Note: the PDK is modified. The flow below ran on ASAP7 with modified .lib files, in which the cells' delays, pin capacitances and power were randomly rescaled. The results are therefore not those of the original ASAP7. The other PDK files (.lef, .gds, wire RC) are unchanged.

$ cat src/rtl/riscv_mmio_ctrl_if.sv
// CPU load/store access bus and UART byte streams of the Riscv150 MMIO controller.
interface riscv_mmio_ctrl_if;
    logic        stall;
    logic [31:0] addr;
    logic [31:0] wdata;
    logic [3:0]  we;
    logic        re;
    logic [31:0] rdata;
    logic        inst_retired;
    logic [7:0]  uart_rx_data;
    logic        uart_rx_valid;
    logic        uart_rx_ready;
    logic [7:0]  uart_tx_data;
    logic        uart_tx_valid;
    logic        uart_tx_ready;

    modport master (
        output stall, addr, wdata, we, re, inst_retired,
        output uart_rx_data, uart_rx_valid, uart_tx_ready,
        input  rdata, uart_rx_ready, uart_tx_data, uart_tx_valid
    );

    modport slave (
        input  stall, addr, wdata, we, re, inst_retired,
        input  uart_rx_data, uart_rx_valid, uart_tx_ready,
        output rdata, uart_rx_ready, uart_tx_data, uart_tx_valid
    );
endinterface

$ cat src/rtl/riscv_mmio_ctrl.sv
// MMIO controller: 0x8000_00xx register window, UART RX/TX FIFOs, cycle and instret counters.
// Load data is registered so it arrives in the writeback stage alongside dmem data.
module riscv_mmio_ctrl #(
    parameter int unsigned RX_DEPTH = 8,
    parameter int unsigned TX_DEPTH = 8,
    parameter int unsigned CNT_W    = 32
) (
    input logic              clk,
    input logic              rst,
    riscv_mmio_ctrl_if.slave bus
);
    localparam int unsigned RxAw = $clog2(RX_DEPTH);
    localparam int unsigned TxAw = $clog2(TX_DEPTH);
    localparam logic [RxAw:0] RxMax = (RxAw + 1)'(RX_DEPTH);
    localparam logic [TxAw:0] TxMax = (TxAw + 1)'(TX_DEPTH);

    localparam logic [7:0] OffStatus = 8'h00;
    localparam logic [7:0] OffRxData = 8'h04;
    localparam logic [7:0] OffTxData = 8'h08;
    localparam logic [7:0] OffCycle  = 8'h10;
    localparam logic [7:0] OffInstr  = 8'h14;
    localparam logic [7:0] OffCntClr = 8'h18;
    localparam logic [7:0] OffFifo   = 8'h1C;

    logic [7:0]      rx_mem [RX_DEPTH];
    logic [RxAw-1:0] rx_wptr_q, rx_rptr_q;
    logic [RxAw:0]   rx_cnt_q, rx_cnt_d;
    logic [7:0]      tx_mem [TX_DEPTH];
    logic [TxAw-1:0] tx_wptr_q, tx_rptr_q;
    logic [TxAw:0]   tx_cnt_q, tx_cnt_d;
    logic            rx_ovf_q, rx_ovf_d, tx_ovf_q, tx_ovf_d;
    logic [CNT_W-1:0] cycle_q, cycle_d, instr_q, instr_d;
    logic [31:0]     rdata_q, rdata_d, rd_val;

    logic sel, acc, st, ld, rx_empty, rx_full, tx_empty, tx_full;
    logic rx_push, rx_pop, rx_rd, tx_req, tx_push, tx_pop, tx_drop, ovf_clr, cnt_clr;

    // A simultaneous load and store counts as a store only.
    assign sel = bus.addr[31:8] == 24'h800000;
    assign acc = (bus.re || (|bus.we)) && !bus.stall;
    assign st  = (|bus.we) && !bus.stall && sel;
    assign ld  = bus.re && !(|bus.we) && !bus.stall && sel;

    assign rx_empty = rx_cnt_q == '0;
    assign rx_full  = rx_cnt_q == RxMax;
    assign tx_empty = tx_cnt_q == '0;
    assign tx_full  = tx_cnt_q == TxMax;

    assign rx_push = bus.uart_rx_valid && !rx_full;
    assign rx_rd   = ld && (bus.addr[7:0] == OffRxData);
    assign rx_pop  = rx_rd && !rx_empty;

    // A store into a full TX FIFO is kept only if the UART drains an entry the same cycle.
    assign tx_pop  = !tx_empty && bus.uart_tx_ready;
    assign tx_req  = st && (bus.addr[7:0] == OffTxData) && bus.we[0];
    assign tx_push = tx_req && (!tx_full || tx_pop);
    assign tx_drop = tx_req && tx_full && !tx_pop;

    assign ovf_clr = st && (bus.addr[7:0] == OffFifo);
    assign cnt_clr = st && (bus.addr[7:0] == OffCntClr);

    always_comb begin
        rx_cnt_d = rx_cnt_q;
        if (rx_push && !rx_pop) rx_cnt_d = rx_cnt_q + (RxAw + 1)'(1);
        if (!rx_push && rx_pop) rx_cnt_d = rx_cnt_q - (RxAw + 1)'(1);
        tx_cnt_d = tx_cnt_q;
        if (tx_push && !tx_pop) tx_cnt_d = tx_cnt_q + (TxAw + 1)'(1);
        if (!tx_push && tx_pop) tx_cnt_d = tx_cnt_q - (TxAw + 1)'(1);

        // Sticky set beats a same-cycle clear.
        rx_ovf_d = (rx_rd && rx_empty) ? 1'b1 : (ovf_clr ? 1'b0 : rx_ovf_q);
        tx_ovf_d = tx_drop ? 1'b1 : (ovf_clr ? 1'b0 : tx_ovf_q);

        cycle_d = cnt_clr ? '0 : cycle_q + CNT_W'(1);
        instr_d = instr_q;
        if (cnt_clr) instr_d = '0;
        else if (bus.inst_retired && !bus.stall) instr_d = instr_q + CNT_W'(1);
    end

    always_comb begin
        rd_val = '0;
        case (bus.addr[7:0])
            OffStatus: rd_val = {30'b0, !rx_empty, !tx_full};
            OffRxData: rd_val = {24'b0, rx_empty ? 8'h00 : rx_mem[rx_rptr_q]};
            OffCycle:  rd_val = 32'(cycle_q);
            OffInstr:  rd_val = 32'(instr_q);
            OffFifo:   rd_val = {8'h00, 8'(rx_cnt_q), 8'(tx_cnt_q), 6'b0, rx_ovf_q, tx_ovf_q};
            default:   rd_val = '0;
        endcase
        rdata_d = rdata_q;
        if (acc) rdata_d = ld ? rd_val : '0;
    end

    always_ff @(posedge clk) begin
        if (rx_push) rx_mem[rx_wptr_q] <= bus.uart_rx_data;
        if (tx_push) tx_mem[tx_wptr_q] <= bus.wdata[7:0];
    end

    always_ff @(posedge clk) begin
        if (rst) begin
            rx_wptr_q <= '0;
            rx_rptr_q <= '0;
            rx_cnt_q  <= '0;
            tx_wptr_q <= '0;
            tx_rptr_q <= '0;
            tx_cnt_q  <= '0;
            rx_ovf_q  <= 1'b0;
            tx_ovf_q  <= 1'b0;
            cycle_q   <= '0;
            instr_q   <= '0;
            rdata_q   <= '0;
        end else begin
            if (rx_push) rx_wptr_q <= rx_wptr_q + RxAw'(1);
            if (rx_pop)  rx_rptr_q <= rx_rptr_q + RxAw'(1);
            if (tx_push) tx_wptr_q <= tx_wptr_q + TxAw'(1);
            if (tx_pop)  tx_rptr_q <= tx_rptr_q + TxAw'(1);
            rx_cnt_q <= rx_cnt_d;
            tx_cnt_q <= tx_cnt_d;
            rx_ovf_q <= rx_ovf_d;
            tx_ovf_q <= tx_ovf_d;
            cycle_q  <= cycle_d;
            instr_q  <= instr_d;
            rdata_q  <= rdata_d;
        end
    end

    assign bus.rdata         = rdata_q;
    assign bus.uart_rx_ready = !rx_full;
    assign bus.uart_tx_valid = !tx_empty;
    assign bus.uart_tx_data  = tx_empty ? 8'h00 : tx_mem[tx_rptr_q];
endmodule

$ cat src/flat_wrapper.sv
// flat-port wrapper written by rule: the top's interface ports become plain ports
module riscv_mmio_ctrl_flat 
#(
    parameter int unsigned RX_DEPTH = 8,
    parameter int unsigned TX_DEPTH = 8,
    parameter int unsigned CNT_W    = 32
)
  (clk, rst, bus_stall, bus_addr, bus_wdata, bus_we, bus_re, bus_inst_retired, bus_uart_rx_data, bus_uart_rx_valid, bus_uart_tx_ready, bus_rdata, bus_uart_rx_ready, bus_uart_tx_data, bus_uart_tx_valid);
  riscv_mmio_ctrl_if bus_i ();
  input logic clk;
  input logic rst;
  input wire logic [$bits(bus_i.stall)-1:0] bus_stall;
  input wire logic [$bits(bus_i.addr)-1:0] bus_addr;
  input wire logic [$bits(bus_i.wdata)-1:0] bus_wdata;
  input wire logic [$bits(bus_i.we)-1:0] bus_we;
  input wire logic [$bits(bus_i.re)-1:0] bus_re;
  input wire logic [$bits(bus_i.inst_retired)-1:0] bus_inst_retired;
  input wire logic [$bits(bus_i.uart_rx_data)-1:0] bus_uart_rx_data;
  input wire logic [$bits(bus_i.uart_rx_valid)-1:0] bus_uart_rx_valid;
  input wire logic [$bits(bus_i.uart_tx_ready)-1:0] bus_uart_tx_ready;
  output wire logic [$bits(bus_i.rdata)-1:0] bus_rdata;
  output wire logic [$bits(bus_i.uart_rx_ready)-1:0] bus_uart_rx_ready;
  output wire logic [$bits(bus_i.uart_tx_data)-1:0] bus_uart_tx_data;
  output wire logic [$bits(bus_i.uart_tx_valid)-1:0] bus_uart_tx_valid;
  assign bus_i.stall = bus_stall;
  assign bus_i.addr = bus_addr;
  assign bus_i.wdata = bus_wdata;
  assign bus_i.we = bus_we;
  assign bus_i.re = bus_re;
  assign bus_i.inst_retired = bus_inst_retired;
  assign bus_i.uart_rx_data = bus_uart_rx_data;
  assign bus_i.uart_rx_valid = bus_uart_rx_valid;
  assign bus_i.uart_tx_ready = bus_uart_tx_ready;
  assign bus_rdata = bus_i.rdata;
  assign bus_uart_rx_ready = bus_i.uart_rx_ready;
  assign bus_uart_tx_data = bus_i.uart_tx_data;
  assign bus_uart_tx_valid = bus_i.uart_tx_valid;
  riscv_mmio_ctrl #(.RX_DEPTH(RX_DEPTH), .TX_DEPTH(TX_DEPTH), .CNT_W(CNT_W)) u_core (.clk(clk), .rst(rst), .bus(bus_i));
endmodule
$ cat config.mk
export PLATFORM = asap7
export DESIGN_NAME = riscv_mmio_ctrl_flat
export DESIGN_NICKNAME = d
export VERILOG_FILES = /design/src/rtl/riscv_mmio_ctrl_if.sv /design/src/rtl/riscv_mmio_ctrl.sv /design/src/flat_wrapper.sv
export SDC_FILE = /design/constraint.sdc
export NUM_CORES = 1
export LEC_CHECK = 0
export BUFFER_PORTS_ARGS = -buffer_cell BUFx2_ASAP7_75t_R
export CAP_MARGIN = 0
export CORE_UTILIZATION = 45
export CORNER = TC
export DETAILED_ROUTE_END_ITERATION = 12
export PLACE_DENSITY = 0.76
export SYNTH_ARGS = -nofsm -noshare
export SYNTH_HDL_FRONTEND = slang
export SYNTH_SLANG_ARGS = --single-unit
export TC_NLDM_LIB_FILES = /design/modified/asap7sc7p5t_AO_RVT_TT_nldm_211120.lib /design/modified/asap7sc7p5t_INVBUF_RVT_TT_nldm_220122.lib /design/modified/asap7sc7p5t_OA_RVT_TT_nldm_211120.lib /design/modified/asap7sc7p5t_SIMPLE_RVT_TT_nldm_211120.lib /design/modified/asap7sc7p5t_SEQ_RVT_TT_nldm_220123.lib
export TNS_END_PERCENT = 1
$ cat constraint.sdc
# times in ps, capacitances in fF
create_clock -name clk -period 1265 [get_ports clk]
set_clock_uncertainty 15 [all_clocks]
set_input_delay 379.5 -clock clk [delete_from_list [all_inputs] [get_ports clk]]
set_output_delay 379.5 -clock clk [all_outputs]
set_load 2 [all_outputs]
$ cat asap7_excerpts/config.mk
# Some lines of asap7/config.mk
# A value set with ?= is a default, which the design's own settings replace.
export DONT_USE_CELLS          = *x1p*_ASAP7* *xp*_ASAP7*
export DONT_USE_CELLS          += SDF* ICG*
export IO_PLACER_H             ?= M4
export IO_PLACER_V             ?= M5
export PLACE_DENSITY ?= 0.60
export MIN_ROUTING_LAYER       ?= M2
export MIN_CLK_ROUTING_LAYER   ?= M4
export MAX_ROUTING_LAYER       ?= M7
$ cat asap7_excerpts/tech.lef
# Some lines of asap7/lef/asap7_tech_1x_201209.lef
LAYER M2
  TYPE ROUTING ;
  DIRECTION HORIZONTAL ;
  WIDTH 0.018 ;
  PITCH 0.045 0.036 ;
END M2
LAYER M3
  TYPE ROUTING ;
  DIRECTION VERTICAL ;
  PITCH 0.036 ;
  WIDTH 0.018 ;
END M3
LAYER M4
  TYPE ROUTING ;
  DIRECTION HORIZONTAL ;
  PITCH 0.048 ;
  WIDTH 0.024 ;
END M4
LAYER M5
  TYPE ROUTING ;
  DIRECTION VERTICAL ;
  PITCH 0.048 ;
  WIDTH 0.024 ;
END M5
LAYER M6
  TYPE ROUTING ;
  DIRECTION HORIZONTAL ;
  PITCH 0.064 ;
  WIDTH 0.032 ;
END M6
LAYER M7
  TYPE ROUTING ;
  DIRECTION VERTICAL ;
  PITCH 0.064 ;
  WIDTH 0.032 ;
  TYPE ROUTING ;
  DIRECTION VERTICAL ;
END M7
# Some lines of asap7/lef/asap7sc7p5t_28_R_1x_220121a.lef
SITE asap7sc7p5t
  CLASS CORE ;
  SIZE 0.054 BY 0.270 ;
END asap7sc7p5t
$ cat asap7_excerpts/setRC.tcl
# Some lines of asap7/setRC.tcl
# Resistance in kohm and capacitance in fF, per um of wire. Final timing uses extracted values instead.
set_layer_rc -layer M2 -resistance 4.62311E-02 -capacitance 1.84542E-01
set_layer_rc -layer M3 -resistance 3.63251E-02 -capacitance 1.53955E-01
set_layer_rc -layer M4 -resistance 2.03083E-02 -capacitance 1.89434E-01
set_layer_rc -layer M5 -resistance 1.93005E-02 -capacitance 1.71593E-01
set_layer_rc -layer M6 -resistance 1.18619E-02 -capacitance 1.76146E-01
set_layer_rc -layer M7 -resistance 1.25311E-02 -capacitance 1.47030E-01
set_wire_rc -signal -resistance 3.23151E-02 -capacitance 1.73323E-01
set_wire_rc -clock -resistance 5.13971E-02 -capacitance 1.44549E-01
$ cat asap7_excerpts/modified/cells.lib
/* Modified .lib (not the original ASAP7 values) */
/* An excerpt, not the whole library; the values are the modified ones that the flow read. It holds,
   for a selection of cell families, the type with the most instances after synthesis. Some cells of
   the worst setup path after synthesis are included. Some of that path's arcs have their delay
   table, with only the index points near the path's slews and loads. Of an arc's conditions, only
   those that set its delay on the path are kept. The other tables are samples, cut to their first
   index points. All files have the units and conditions of the first. Everything else is left out.
   */
/* /design/modified/asap7sc7p5t_AO_RVT_TT_nldm_211120.lib (modified) */
library (asap7sc7p5t_AO_RVT_TT_nldm_211120) {
  delay_model : table_lookup;
  capacitive_load_unit (1,ff);
  leakage_power_unit : "1pW";
  time_unit : "1ps";
  voltage_unit : "1V";
  nom_voltage : 0.7;
  lu_table_template (delay_template_7x7_x1) {
    variable_1 : input_net_transition;
    variable_2 : total_output_net_capacitance;
  }
  cell (AO21x1_ASAP7_75t_R) {
    area : 0.08748;
    leakage_power () {
      value : 219.613;
    }
    pin (Y) {
      direction : output;
      function : "(A1 * A2) + (B)";
      max_capacitance : 46.08;
    }
    pin (A1) {
      direction : input;
      capacitance : 0.633868;
    }
    pin (A2) {
      direction : input;
      capacitance : 0.649823;
    }
    pin (B) {
      direction : input;
      capacitance : 0.65064;
    }
  }
  cell (AOI211x1_ASAP7_75t_R) {
    area : 0.17496;
    pin (Y) {
      direction : output;
      function : "(!A1 * !B * !C) + (!A2 * !B * !C)";
      max_capacitance : 46.08;
      timing () {
        related_pin : "A1";
        timing_sense : negative_unate;
        timing_type : combinational;
        cell_rise (delay_template_7x7_x1) {
          index_1 ("10, 20");
          index_2 ("0.72, 1.44");
          values ( \
            "14.0046, 18.0439", \
            "16.0852, 20.1734" \
          );
        }
      }
    }
    pin (A1) {
      direction : input;
      capacitance : 0.936341;
    }
    pin (A2) {
      direction : input;
      capacitance : 1.03177;
    }
    pin (B) {
      direction : input;
      capacitance : 1.00397;
    }
    pin (C) {
      direction : input;
      capacitance : 1.09918;
    }
  }
}
/* /design/modified/asap7sc7p5t_INVBUF_RVT_TT_nldm_220122.lib (modified) */
library (asap7sc7p5t_INVBUF_RVT_TT_nldm_211120) {
  lu_table_template (delay_template_7x7_x1) {
    variable_1 : input_net_transition;
    variable_2 : total_output_net_capacitance;
  }
  cell (BUFx2_ASAP7_75t_R) {
    area : 0.0729;
    leakage_power () {
      value : 148.704;
    }
    pin (Y) {
      direction : output;
      function : "A";
      max_capacitance : 92.16;
    }
    pin (A) {
      direction : input;
      capacitance : 0.566336;
    }
  }
  cell (BUFx3_ASAP7_75t_R) {
    area : 0.08748;
    pin (Y) {
      direction : output;
      function : "A";
      max_capacitance : 92.16;
      timing () {
        related_pin : "A";
        timing_sense : positive_unate;
        timing_type : combinational;
        cell_fall (delay_template_7x7_x1) {
          index_1 ("10, 20");
          index_2 ("1.44, 2.88, 5.76, 11.52");
          values ( \
            "19.7995, 22.2117, 26.2695, 33.4759", \
            "23.7843, 26.1753, 30.2106, 37.2342" \
          );
        }
      }
    }
    pin (A) {
      direction : input;
      capacitance : 0.667365;
    }
  }
  cell (INVx1_ASAP7_75t_R) {
    area : 0.04374;
    leakage_power () {
      value : 74.1803;
    }
    pin (Y) {
      direction : output;
      function : "!A";
      max_capacitance : 46.08;
      timing () {
        related_pin : "A";
        timing_sense : negative_unate;
        timing_type : combinational;
        cell_rise (delay_template_7x7_x1) {
          index_1 ("5, 10, 20, 40");
          index_2 ("0.72, 1.44");
          values ( \
            "5.94015, 8.46348", \
            "7.48145, 9.98967", \
            "9.97015, 13.131", \
            "13.4933, 17.8008" \
          );
        }
      }
    }
    pin (A) {
      direction : input;
      capacitance : 0.650924;
    }
  }
}
/* /design/modified/asap7sc7p5t_OA_RVT_TT_nldm_211120.lib (modified) */
library (asap7sc7p5t_OA_RVT_TT_nldm_211120) {
  lu_table_template (delay_template_7x7_x1) {
    variable_1 : input_net_transition;
    variable_2 : total_output_net_capacitance;
  }
  power_lut_template (power_template_7x7_x1) {
    variable_1 : input_transition_time;
    variable_2 : total_output_net_capacitance;
  }
  cell (OA21x2_ASAP7_75t_R) {
    area : 0.10206;
    leakage_power () {
      value : 156.483;
    }
    pin (Y) {
      direction : output;
      function : "(A1 * B) + (A2 * B)";
      max_capacitance : 92.16;
      internal_power () {
        related_pin : "B";
        when : "(!A1 * A2)";
        rise_power (power_template_7x7_x1) {
          index_1 ("5, 10, 20");
          index_2 ("1.44, 2.88, 5.76");
          values ( \
            "0.21454, 0.224908, 0.235426", \
            "0.209966, 0.220021, 0.230809", \
            "0.204798, 0.209452, 0.221169" \
          );
        }
      }
    }
    pin (A1) {
      direction : input;
      capacitance : 0.576871;
    }
    pin (A2) {
      direction : input;
      capacitance : 0.608287;
    }
    pin (B) {
      direction : input;
      capacitance : 0.59556;
    }
  }
  cell (OAI21x1_ASAP7_75t_R) {
    area : 0.11664;
    pin (Y) {
      direction : output;
      function : "(!A1 * !A2) + (!B)";
      max_capacitance : 46.08;
      timing () {
        related_pin : "B";
        timing_sense : negative_unate;
        timing_type : combinational;
        when : "(!A1 * A2)";
        cell_fall (delay_template_7x7_x1) {
          index_1 ("10, 20");
          index_2 ("1.44, 2.88");
          values ( \
            "12.5955, 17.0679", \
            "15.9067, 20.5354" \
          );
        }
      }
    }
    pin (A1) {
      direction : input;
      capacitance : 1.1569;
    }
    pin (A2) {
      direction : input;
      capacitance : 0.990597;
    }
    pin (B) {
      direction : input;
      capacitance : 1.30072;
    }
  }
}
/* /design/modified/asap7sc7p5t_SIMPLE_RVT_TT_nldm_211120.lib (modified) */
library (asap7sc7p5t_SIMPLE_RVT_TT_nldm_211120) {
  lu_table_template (delay_template_7x7_x1) {
    variable_1 : input_net_transition;
    variable_2 : total_output_net_capacitance;
  }
  power_lut_template (power_template_7x7_x1) {
    variable_1 : input_transition_time;
    variable_2 : total_output_net_capacitance;
  }
  cell (AND2x2_ASAP7_75t_R) {
    area : 0.08748;
    pin (Y) {
      direction : output;
      function : "(A * B)";
      max_capacitance : 92.16;
      timing () {
        related_pin : "A";
        timing_sense : positive_unate;
        timing_type : combinational;
        cell_rise (delay_template_7x7_x1) {
          index_1 ("40, 80, 160");
          index_2 ("1.44, 2.88");
          values ( \
            "30.7898, 34.9637", \
            "37.0672, 41.4198", \
            "45.394, 49.9403" \
          );
        }
      }
    }
    pin (A) {
      direction : input;
      capacitance : 0.473659;
    }
    pin (B) {
      direction : input;
      capacitance : 0.515796;
    }
  }
  cell (AND3x1_ASAP7_75t_R) {
    area : 0.08748;
    leakage_power () {
      value : 123.935;
    }
    pin (Y) {
      direction : output;
      function : "(A * B * C)";
      max_capacitance : 46.08;
    }
    pin (A) {
      direction : input;
      capacitance : 0.57796;
    }
    pin (B) {
      direction : input;
      capacitance : 0.541955;
    }
    pin (C) {
      direction : input;
      capacitance : 0.541244;
    }
  }
  cell (FAx1_ASAP7_75t_R) {
    area : 0.20412;
    leakage_power () {
      value : 371.331;
    }
    pin (CON) {
      direction : output;
      function : "(!A * !B) + (!A * !CI) + (!B * !CI)";
      max_capacitance : 46.08;
      timing () {
        related_pin : "CI";
        timing_sense : negative_unate;
        timing_type : combinational;
        when : "(!A * B)";
        cell_rise (delay_template_7x7_x1) {
          index_1 ("10, 20, 40");
          index_2 ("0.72, 1.44");
          values ( \
            "19.4701, 25.1013", \
            "22.3976, 28.1133", \
            "28.5982, 34.5164" \
          );
        }
      }
    }
    pin (SN) {
      direction : output;
      function : "(A * B * !CI) + (A * !B * CI) + (!A * B * CI) + (!A * !B * !CI)";
      max_capacitance : 46.08;
    }
    pin (A) {
      direction : input;
      capacitance : 1.51638;
    }
    pin (B) {
      direction : input;
      capacitance : 1.65727;
    }
    pin (CI) {
      direction : input;
      capacitance : 1.2404;
    }
  }
  cell (NAND2x1_ASAP7_75t_R) {
    area : 0.08748;
    leakage_power () {
      value : 87.5861;
    }
    pin (Y) {
      direction : output;
      function : "(!A) + (!B)";
      max_capacitance : 46.08;
      timing () {
        related_pin : "A";
        timing_sense : negative_unate;
        timing_type : combinational;
        cell_rise (delay_template_7x7_x1) {
          index_1 ("5, 10, 20");
          index_2 ("0.72, 1.44");
          values ( \
            "8.61299, 11.0733", \
            "10.0368, 12.5778", \
            "13.0731, 15.5662" \
          );
        }
      }
      internal_power () {
        related_pin : "B";
        rise_power (power_template_7x7_x1) {
          index_1 ("5, 10");
          index_2 ("0.72, 1.44");
          values ( \
            "0.250125, 0.260074", \
            "0.240284, 0.24808" \
          );
        }
      }
    }
    pin (A) {
      direction : input;
      capacitance : 1.0694;
    }
    pin (B) {
      direction : input;
      capacitance : 1.06956;
    }
  }
  cell (NOR2x1_ASAP7_75t_R) {
    area : 0.08748;
    leakage_power () {
      value : 79.6009;
    }
    pin (Y) {
      direction : output;
      function : "(!A * !B)";
      max_capacitance : 46.08;
      timing () {
        related_pin : "A";
        timing_sense : negative_unate;
        timing_type : combinational;
        cell_rise (delay_template_7x7_x1) {
          index_1 ("5, 10");
          index_2 ("0.72, 1.44");
          values ( \
            "7.78677, 10.1407", \
            "9.04829, 11.4208" \
          );
        }
      }
    }
    pin (A) {
      direction : input;
      capacitance : 0.961306;
    }
    pin (B) {
      direction : input;
      capacitance : 0.976493;
    }
  }
  cell (OR3x1_ASAP7_75t_R) {
    area : 0.08748;
    leakage_power () {
      value : 83.9685;
    }
    pin (Y) {
      direction : output;
      function : "(A) + (B) + (C)";
      max_capacitance : 46.08;
      timing () {
        related_pin : "A";
        timing_sense : positive_unate;
        timing_type : combinational;
        cell_fall (delay_template_7x7_x1) {
          index_1 ("20, 40");
          index_2 ("0.72, 1.44");
          values ( \
            "30.249, 33.9078", \
            "35.8307, 39.5721" \
          );
        }
      }
    }
    pin (A) {
      direction : input;
      capacitance : 0.65066;
    }
    pin (B) {
      direction : input;
      capacitance : 0.608368;
    }
    pin (C) {
      direction : input;
      capacitance : 0.608683;
    }
  }
  cell (XOR2x2_ASAP7_75t_R) {
    area : 0.16038;
    leakage_power () {
      value : 227.33;
    }
    pin (Y) {
      direction : output;
      function : "(A * !B) + (!A * B)";
      max_capacitance : 92.16;
      timing () {
        related_pin : "A";
        timing_sense : positive_unate;
        timing_type : combinational;
        when : "!B";
        cell_rise (delay_template_7x7_x1) {
          index_1 ("5, 10, 20");
          index_2 ("1.44, 2.88");
          values ( \
            "29.5646, 34.5786", \
            "31.1128, 36.1234", \
            "33.9835, 38.9708" \
          );
        }
      }
    }
    pin (A) {
      direction : input;
      capacitance : 0.727461;
    }
    pin (B) {
      direction : input;
      capacitance : 0.767904;
    }
  }
}
/* /design/modified/asap7sc7p5t_SEQ_RVT_TT_nldm_220123.lib (modified) */
library (asap7sc7p5t_SEQ_RVT_TT_nldm_220123) {
  lu_table_template (delay_template_7x7) {
    variable_1 : input_net_transition;
    variable_2 : total_output_net_capacitance;
  }
  power_lut_template (passive_power_template_7x1) {
    variable_1 : input_transition_time;
  }
  cell (DFFHQNx1_ASAP7_75t_R) {
    area : 0.2916;
    leakage_power () {
      value : 367.579;
    }
    pin (QN) {
      direction : output;
      function : "IQN";
      max_capacitance : 46.08;
      timing () {
        related_pin : "CLK";
        timing_sense : non_unate;
        timing_type : rising_edge;
        cell_rise (delay_template_7x7) {
          index_1 ("5, 10");
          index_2 ("0.72, 1.44, 2.88");
          values ( \
            "47.3545, 52.2761, 60.2918", \
            "49.0974, 54.0246, 62.0421" \
          );
        }
      }
    }
    pin (CLK) {
      direction : input;
      capacitance : 0.469989;
      internal_power () {
        when : "(!D * !QN)";
        fall_power (passive_power_template_7x1) {
          index_1 ("5, 10, 20");
          values ( \
            "0.52793, 0.524773, 0.519346" \
          );
        }
      }
    }
    pin (D) {
      direction : input;
      capacitance : 0.553234;
    }
    ff (IQN,IQNN) {
      clocked_on : "CLK";
      next_state : "!D";
    }
  }
}
Results with the modified .lib:
# Word-level counts from Yosys, hierarchy flattened

Memories as Yosys holds them, arrays and structs flattened. A register that Yosys moved wholly into a read port is not among the register bits.
Cells that the tools add are included.

Bits in registers: 118
Word-level logic and storage cells: 95
Output and inout bits: 42
Bits in writable memories: 128
Memories kept: 2
Input port bits: 83

Memory list:

| memory        | words | bits a word | rd ports | clocked after Yosys merged registers in | write ports | line                  | source |
|---|---|---|---|---|---|---|---|
| u_core.rx_mem | 8     | 8           | 1        | 1                                       | 1           | riscv_mmio_ctrl.sv:25 | `logic [7:0] rx_mem [RX_DEPTH];` |
| u_core.tx_mem | 8     | 8           | 1        | 1                                       | 1           | riscv_mmio_ctrl.sv:28 | `logic [7:0] tx_mem [TX_DEPTH];` |

$add $sub $neg: 10
Reductions and logical operators: 44
Muxes and demuxes: 19
Eq/ne operators: 9

Operator list:

| operator              | count |
|---|---|
| $pmux 32 s5           | 1 |
| $add 32x1->32 const B | 2 |
| $eq 8x5->1 const B    | 4 |
| $mux 32               | 1 |
| $eq 24x24->1 const B  | 1 |
| $logic_and 1x1->1     | 23 |
| $mux 4                | 4 |
| $mux 8                | 2 |
| $add 3x1->3 const B   | 4 |
| $mux 3                | 4 |
| $logic_not 1->1       | 10 |
| $add 4x1->4 const B   | 2 |
| $eq 4x4->1 const B    | 2 |
| $eq 8x3->1 const B    | 1 |
| $eq 8x4->1 const B    | 1 |
| $logic_not 4->1       | 2 |
| $logic_not 8->1       | 1 |
| $reduce_bool 2->1     | 4 |
| $sub 4x1->4 const B   | 2 |
| $mux 1                | 7 |
| $reduce_or 4->1       | 1 |
| $logic_or 1x1->1      | 2 |
| $reduce_or 2->1       | 1 |

# Logic depth before layout (Yosys ltp)

Word-level depth: 11
Gate-level depth with buffers: 14
Depth with buffers taken out: 11

# Least setup slack after synthesis

OpenSTA, ideal clock, no wires.

Kind: input to register
From: in bus_stall
To: reg u_core.rx_cnt_q[3]
Setup time: 16.4 ps
Data arrival time: 762.4 ps
Data required time: 1,233.6 ps
Slack: 471.2 ps
Path buffers: 3
Cell stages on the path: 14
Path through: BUFx2 OR3x1 OR4x1 OR5x1 BUFx3 OR3x1 BUFx3 INVx1 FAx1 FAx1 AND2x2 OAI21x1 AOI211x1 OR2x2

Longest elaborated chain between the ends: 8
Elaborated cells between the ends (all ways): 10
Classes of those cells: mux (1); reduce/logical (9)

Ends and longest elaborated chain:

| element                            | line                   | source |
|---|---|---|
| start: declaration                 | flat_wrapper.sv:12     | `input wire logic [$bits(bus_i.stall)-1:0] bus_stall;` |
| $logic_not 1->1 (*)                | riscv_mmio_ctrl.sv:42  | `assign ld = bus.re && !(\|bus.we) && !bus.stall && sel;` |
| $logic_and 1x1->1 (*) (2 in a row) | riscv_mmio_ctrl.sv:42  |  |
| $logic_and 1x1->1 (*)              | riscv_mmio_ctrl.sv:50  | `assign rx_rd = ld && (bus.addr[7:0] == OffRxData);` |
| $logic_and 1x1->1 (*)              | riscv_mmio_ctrl.sv:51  | `assign rx_pop = rx_rd && !rx_empty;` |
| $logic_not 1->1                    | riscv_mmio_ctrl.sv:64  | `if (rx_push && !rx_pop) rx_cnt_d = rx_cnt_q + (RxAw + 1)'(1);` |
| $logic_and 1x1->1                  | riscv_mmio_ctrl.sv:64  |  |
| $reduce_bool 2->1 (no source line) | --                     |  |
| end signal: assignment             | riscv_mmio_ctrl.sv:117 | `rx_cnt_q <= rx_cnt_d;` |
| end: declaration                   | riscv_mmio_ctrl.sv:27  | `logic [RxAw:0] rx_cnt_q, rx_cnt_d;` |

Every way passes the cells marked *; elsewhere a longest branch is shown, timed or not.
A chain may end at the register's enable or synchronous reset.

# Use of the excerpt's cells after synthesis

Cells by type:

| cell             | count | area of all instances (um^2) |
|---|---|---|
| DFFHQNx1         | 252   | 73.483 |
| NAND2x1          | 174   | 15.222 |
| INVx1            | 132   | 5.774 |
| OA21x2           | 93    | 9.492 |
| AND3x1           | 81    | 7.086 |
| AO21x1           | 73    | 6.386 |
| OR3x1            | 72    | 6.299 |
| BUFx2            | 67    | 4.884 |
| NOR2x1           | 63    | 5.511 |
| AND2x2           | 47    | 4.112 |
| OAI21x1          | 25    | 2.916 |
| XOR2x2           | 22    | 3.528 |
| BUFx3            | 10    | 0.875 |
| FAx1             | 4     | 0.816 |
| AOI211x1         | 2     | 0.350 |
| other types (15) | 235   | 28.475 |
| total            | 1,352 | 175.208 |

# Worst setup path after synthesis, arc by arc

OpenSTA, ideal clock, no wires.

Kind: input to register
Arrival at the input port: 379.5 ps

Arc by arc:

| cell     | timing arc | transitions  | input transition (ps) | load (fF) | cell delay (ps) |
|---|---|---|---|---|---|
| BUFx2    | A to Y     | fall to fall | 0.0                   | 5.39      | 26.3 |
| OR3x1    | A to Y     | fall to fall | 24.2                  | 0.62      | 30.9 |
| OR4x1    | D to Y     | fall to fall | 11.7                  | 2.31      | 47.0 |
| OR5x1    | D to Y     | fall to fall | 25.5                  | 0.67      | 49.5 |
| BUFx3    | A to Y     | fall to fall | 16.1                  | 6.37      | 29.4 |
| OR3x1    | B to Y     | fall to fall | 20.4                  | 0.67      | 31.4 |
| BUFx3    | A to Y     | fall to fall | 12.2                  | 5.11      | 26.2 |
| INVx1    | A to Y     | fall to rise | 17.4                  | 1.24      | 11.5 |
| FAx1     | CI to CON  | rise to fall | 13.5                  | 1.24      | 19.4 |
| FAx1     | CI to CON  | fall to rise | 29.1                  | 1.13      | 28.5 |
| AND2x2   | A to Y     | rise to rise | 42.2                  | 1.30      | 30.7 |
| OAI21x1  | B to Y     | rise to fall | 13.7                  | 1.46      | 13.9 |
| AOI211x1 | A1 to Y    | fall to rise | 18.7                  | 0.54      | 14.8 |
| OR2x2    | A to Y     | rise to rise | 23.6                  | 0.55      | 23.3 |

Data arrival time: 762.4 ps
Data required time: 1,233.6 ps
Slack: 471.2 ps

Results with the modified .lib:
==> impl_metrics.json <==
{
  "cap_violations": 0,
  "crit_type": "flip-flop to output pin",
  "synth_area_leaders": "DFFHQNx1 (42%), NAND2x1 (8.7%), OA21x2 (5.4%)",
  "cts_setup_buffers": 0,
  "dieArea_um2": 472,
  "syn_to_final_growth_pct": 6.71,
  "synth_xor_xnor_area_share_pct": 2.29,
  "slew_headroom_pct": 12.7,
  "worst_r2r_endpoint": "u_core.tx_cnt_q[3]",
  "grt_start_max_net_pins": 65,
  "holdBufCountCts": 0,
  "report.final.slew_viol_count": 0,
  "grt_pass1_wl_um": 5280,
  "synth_compound_area_share_pct": 20.7,
  "hold_violations": 0,
  "finalPower_w": 0.000586,
  "vias": 11800,
  "synth.distinct_cells": 30,
  "m2_length_um": 1310,
  "die_w_um": 21.7,
  "post-route-period-util_pct": 65.7,
  "antenna_cells": 0,
  "min_period_ps": 831,
  "worst_hold_path_type": "flip-flop to flip-flop",
  "drive_gt1_share_pct": 31.0,
  "yosysTopAreaCellShare_pct": 41.9,
  "final_common_cell": "DFFHQNx1",
  "synth_area_leader_cell": "DFFHQNx1",
  "wl_m3_um": 1600,
  "clk_latency_ps": 111,
  "wl_um": 3320,
  "pin_count": 125,
  "htree_levels": 1,
  "dp_hpwl_um": 2250,
  "cts_sinks": 252,
  "setup-violations-final": 0,
  "ys_ff_latch": 252,
  "yosys.area_share.adder_pct": 0.466,
  "status": "complete, no violations",
  "crit_path_end_kind": "output pin",
  "r2r-start": "u_core.tx_cnt_q[2]",
  "grt_overflow": 0,
  "io_buffers": 100,
  "first_pass_iters": 4,
  "critical_path_required_ps": 871,
  "grt.total_usage_pct": 8.26,
  "nets": 1486,
  "grt_pass1_vias": 10700,
  "wl_m4_um": 273,
  "rows": 72,
  "die_h_um": 21.7,
  "synth_comb_area_leader": "simple AND/OR/NAND/NOR gates",
  "vias_per_cell": 7.54,
  "yosysWarnings": 1,
  "drt_first_iter_violations": 324,
  "wl_per_cell_um": 2.12,
  "crit_path_end": "bus_uart_tx_data[1]",
  "tns_ps": 0,
  "drtAntennaViolNets": 0,
  "place_congestion": 0.523,
  "path_clk_slew_ps": 17,
  "vdd_drop_max_mv": 1.09,
  "crit_arrival_ps": 436,
  "syn-cell-area_um2": 175,
  "post_synth_and_or_nand_nor_area_fraction_pct": 27.1,
  "r2r_cells": 11,
  "drc": 0,
  "cts_tree": "done",
  "avgSynthCellArea_um2": 0.130,
  "cts.path.max_buffers": 3,
  "ff2ff_setup_slack_ps": 796,
  "powerDensity_mw_per_mm2": 3130,
  "max_freq_mhz": 1200,
  "ctsResizeCount": 0,
  "synthCells": 1352,
  "leakage_nw": 212,
  "numCtsBuffers": 29,
  "tightestPinTransition_ps": 279,
  "core_um2": 382,
  "syn_nets": 1439,
  "ys_seq_area_share_pct": 41.9,
  "root_buffer": "BUFx4",
  "rsz0062_at_grt": "false",
  "post-route-util_pct": 48.9,
  "final_cell_mix": "DFFHQNx1 (250), NAND2x1 (174), INVx1 (132)",
  "critPathLaunchType": "flip-flop",
  "start_util_pct": 45.9,
  "path_max_fanout": 64
}
## layout make-up
type	count	area, um2
Fill cell	1835	195
Multi-Input combinational cell	880	88.6
Sequential cell	252	73.5
Timing Repair Buffer	104	7.64
Clock buffer	48	7.09
Inverter	132	5.77
Tap cell	144	4.20
Clock inverter	2	0.160
## synthesized netlist by cell type (all sizes together)
library cell and instances:
AND2 48, AND3 81, AND4 5, AO21 73
AOI21 4, AOI211 2, BUF 88, DFFHQN 252
FA 4, INV 132, NAND2 174, NOR2 63
NOR3 2, OA21 93, OA211 71, OA22 25
OA222 2, OAI21 25, OAI22 30, OR2 20
OR3 72, OR4 39, OR5 22, XNOR2 3
XOR2 22
## critical path: stages (launching register included)
cell,delay (ps)
DFFHQNx2,59
BUFx3,76
OA211x2,75
OR3x1,34
AND3x1,24
BUFx2,26
## how the worst min path moves through the flow
| stage | from | endpoint | slack [ps] | cells past startpoint |
|---|---|---|---|---|
| after floorplan | u_core.rx_ovf_q | u_core.rx_ovf_q | 48 | 3 |
| after global placement | u_core.bus.rdata[7] | u_core.bus.rdata[7] | 49 | 2 |
| after detailed placement | u_core.bus.rdata[3] | u_core.bus.rdata[3] | 49 | 2 |
| after CTS | u_core.rx_rptr_q[1] | flip-flop | 50 | 2 |
| after global routing | u_core.rx_rptr_q[1] | flip-flop | 50 | 2 |
| final | u_core.bus.rdata[3] | u_core.bus.rdata[3] | 49 | 2 |
## cells by family after synthesis
group | Yosys count
xor+xnor | 25
flops | 252
simple gates | 526
buf+inv | 220
compound gates | 325
fa+ha+maj | 4
## routing by layer
layer  global-route usage, %  vias to the layer above  share of wire (%)
M1                         -                     4707                  -
M2                      19.5                     6411                 39
M3                      16.6                      549                 48
M4                      1.80                      108                8.2
M5                      2.42                        0                4.1
M6                         0                        0                  0
M7                         0                        -                  0
## through the flow
step / setup slack, ps / instance area (um2) / cells / hold slack (ps)
final: 434 / 187 / 1562 / 49.3
after CTS: 433 / 187 / 1562 / 49.6
after floorplan: 471 / 175 / 1352 / 48.4
after detailed placement: 413 / 180 / 1512 / 49.1
after global routing: 415 / 187 / 1562 / 50.4
after global placement: 417 / 180 / 1512 / 48.7
## sequential cells by signal, indices dropped and copies added, names as in the netlist, named ones only
register / count
u_core.tx_rptr_q: 3
u_core.rx_mem: 64
u_core.rx_cnt_q: 4
u_core.cycle_q: 32
u_core.rx_wptr_q: 3
u_core.rx_ovf_q: 1
u_core.tx_mem: 64
u_core.tx_wptr_q: 3
u_core.instr_q: 32
u_core.tx_cnt_q: 4
u_core.bus.rdata: 32
u_core.tx_ovf_q: 1
u_core.rx_rptr_q: 3
## where the power goes
group	leakage (nW)	switching [W]	internal (W)
combinational	113	0.0000620	0.0000641
clock	10.4	0.0000819	0.000117
sequential	88.3	0.0000156	0.000245
(Power assumes the default switching activity.)
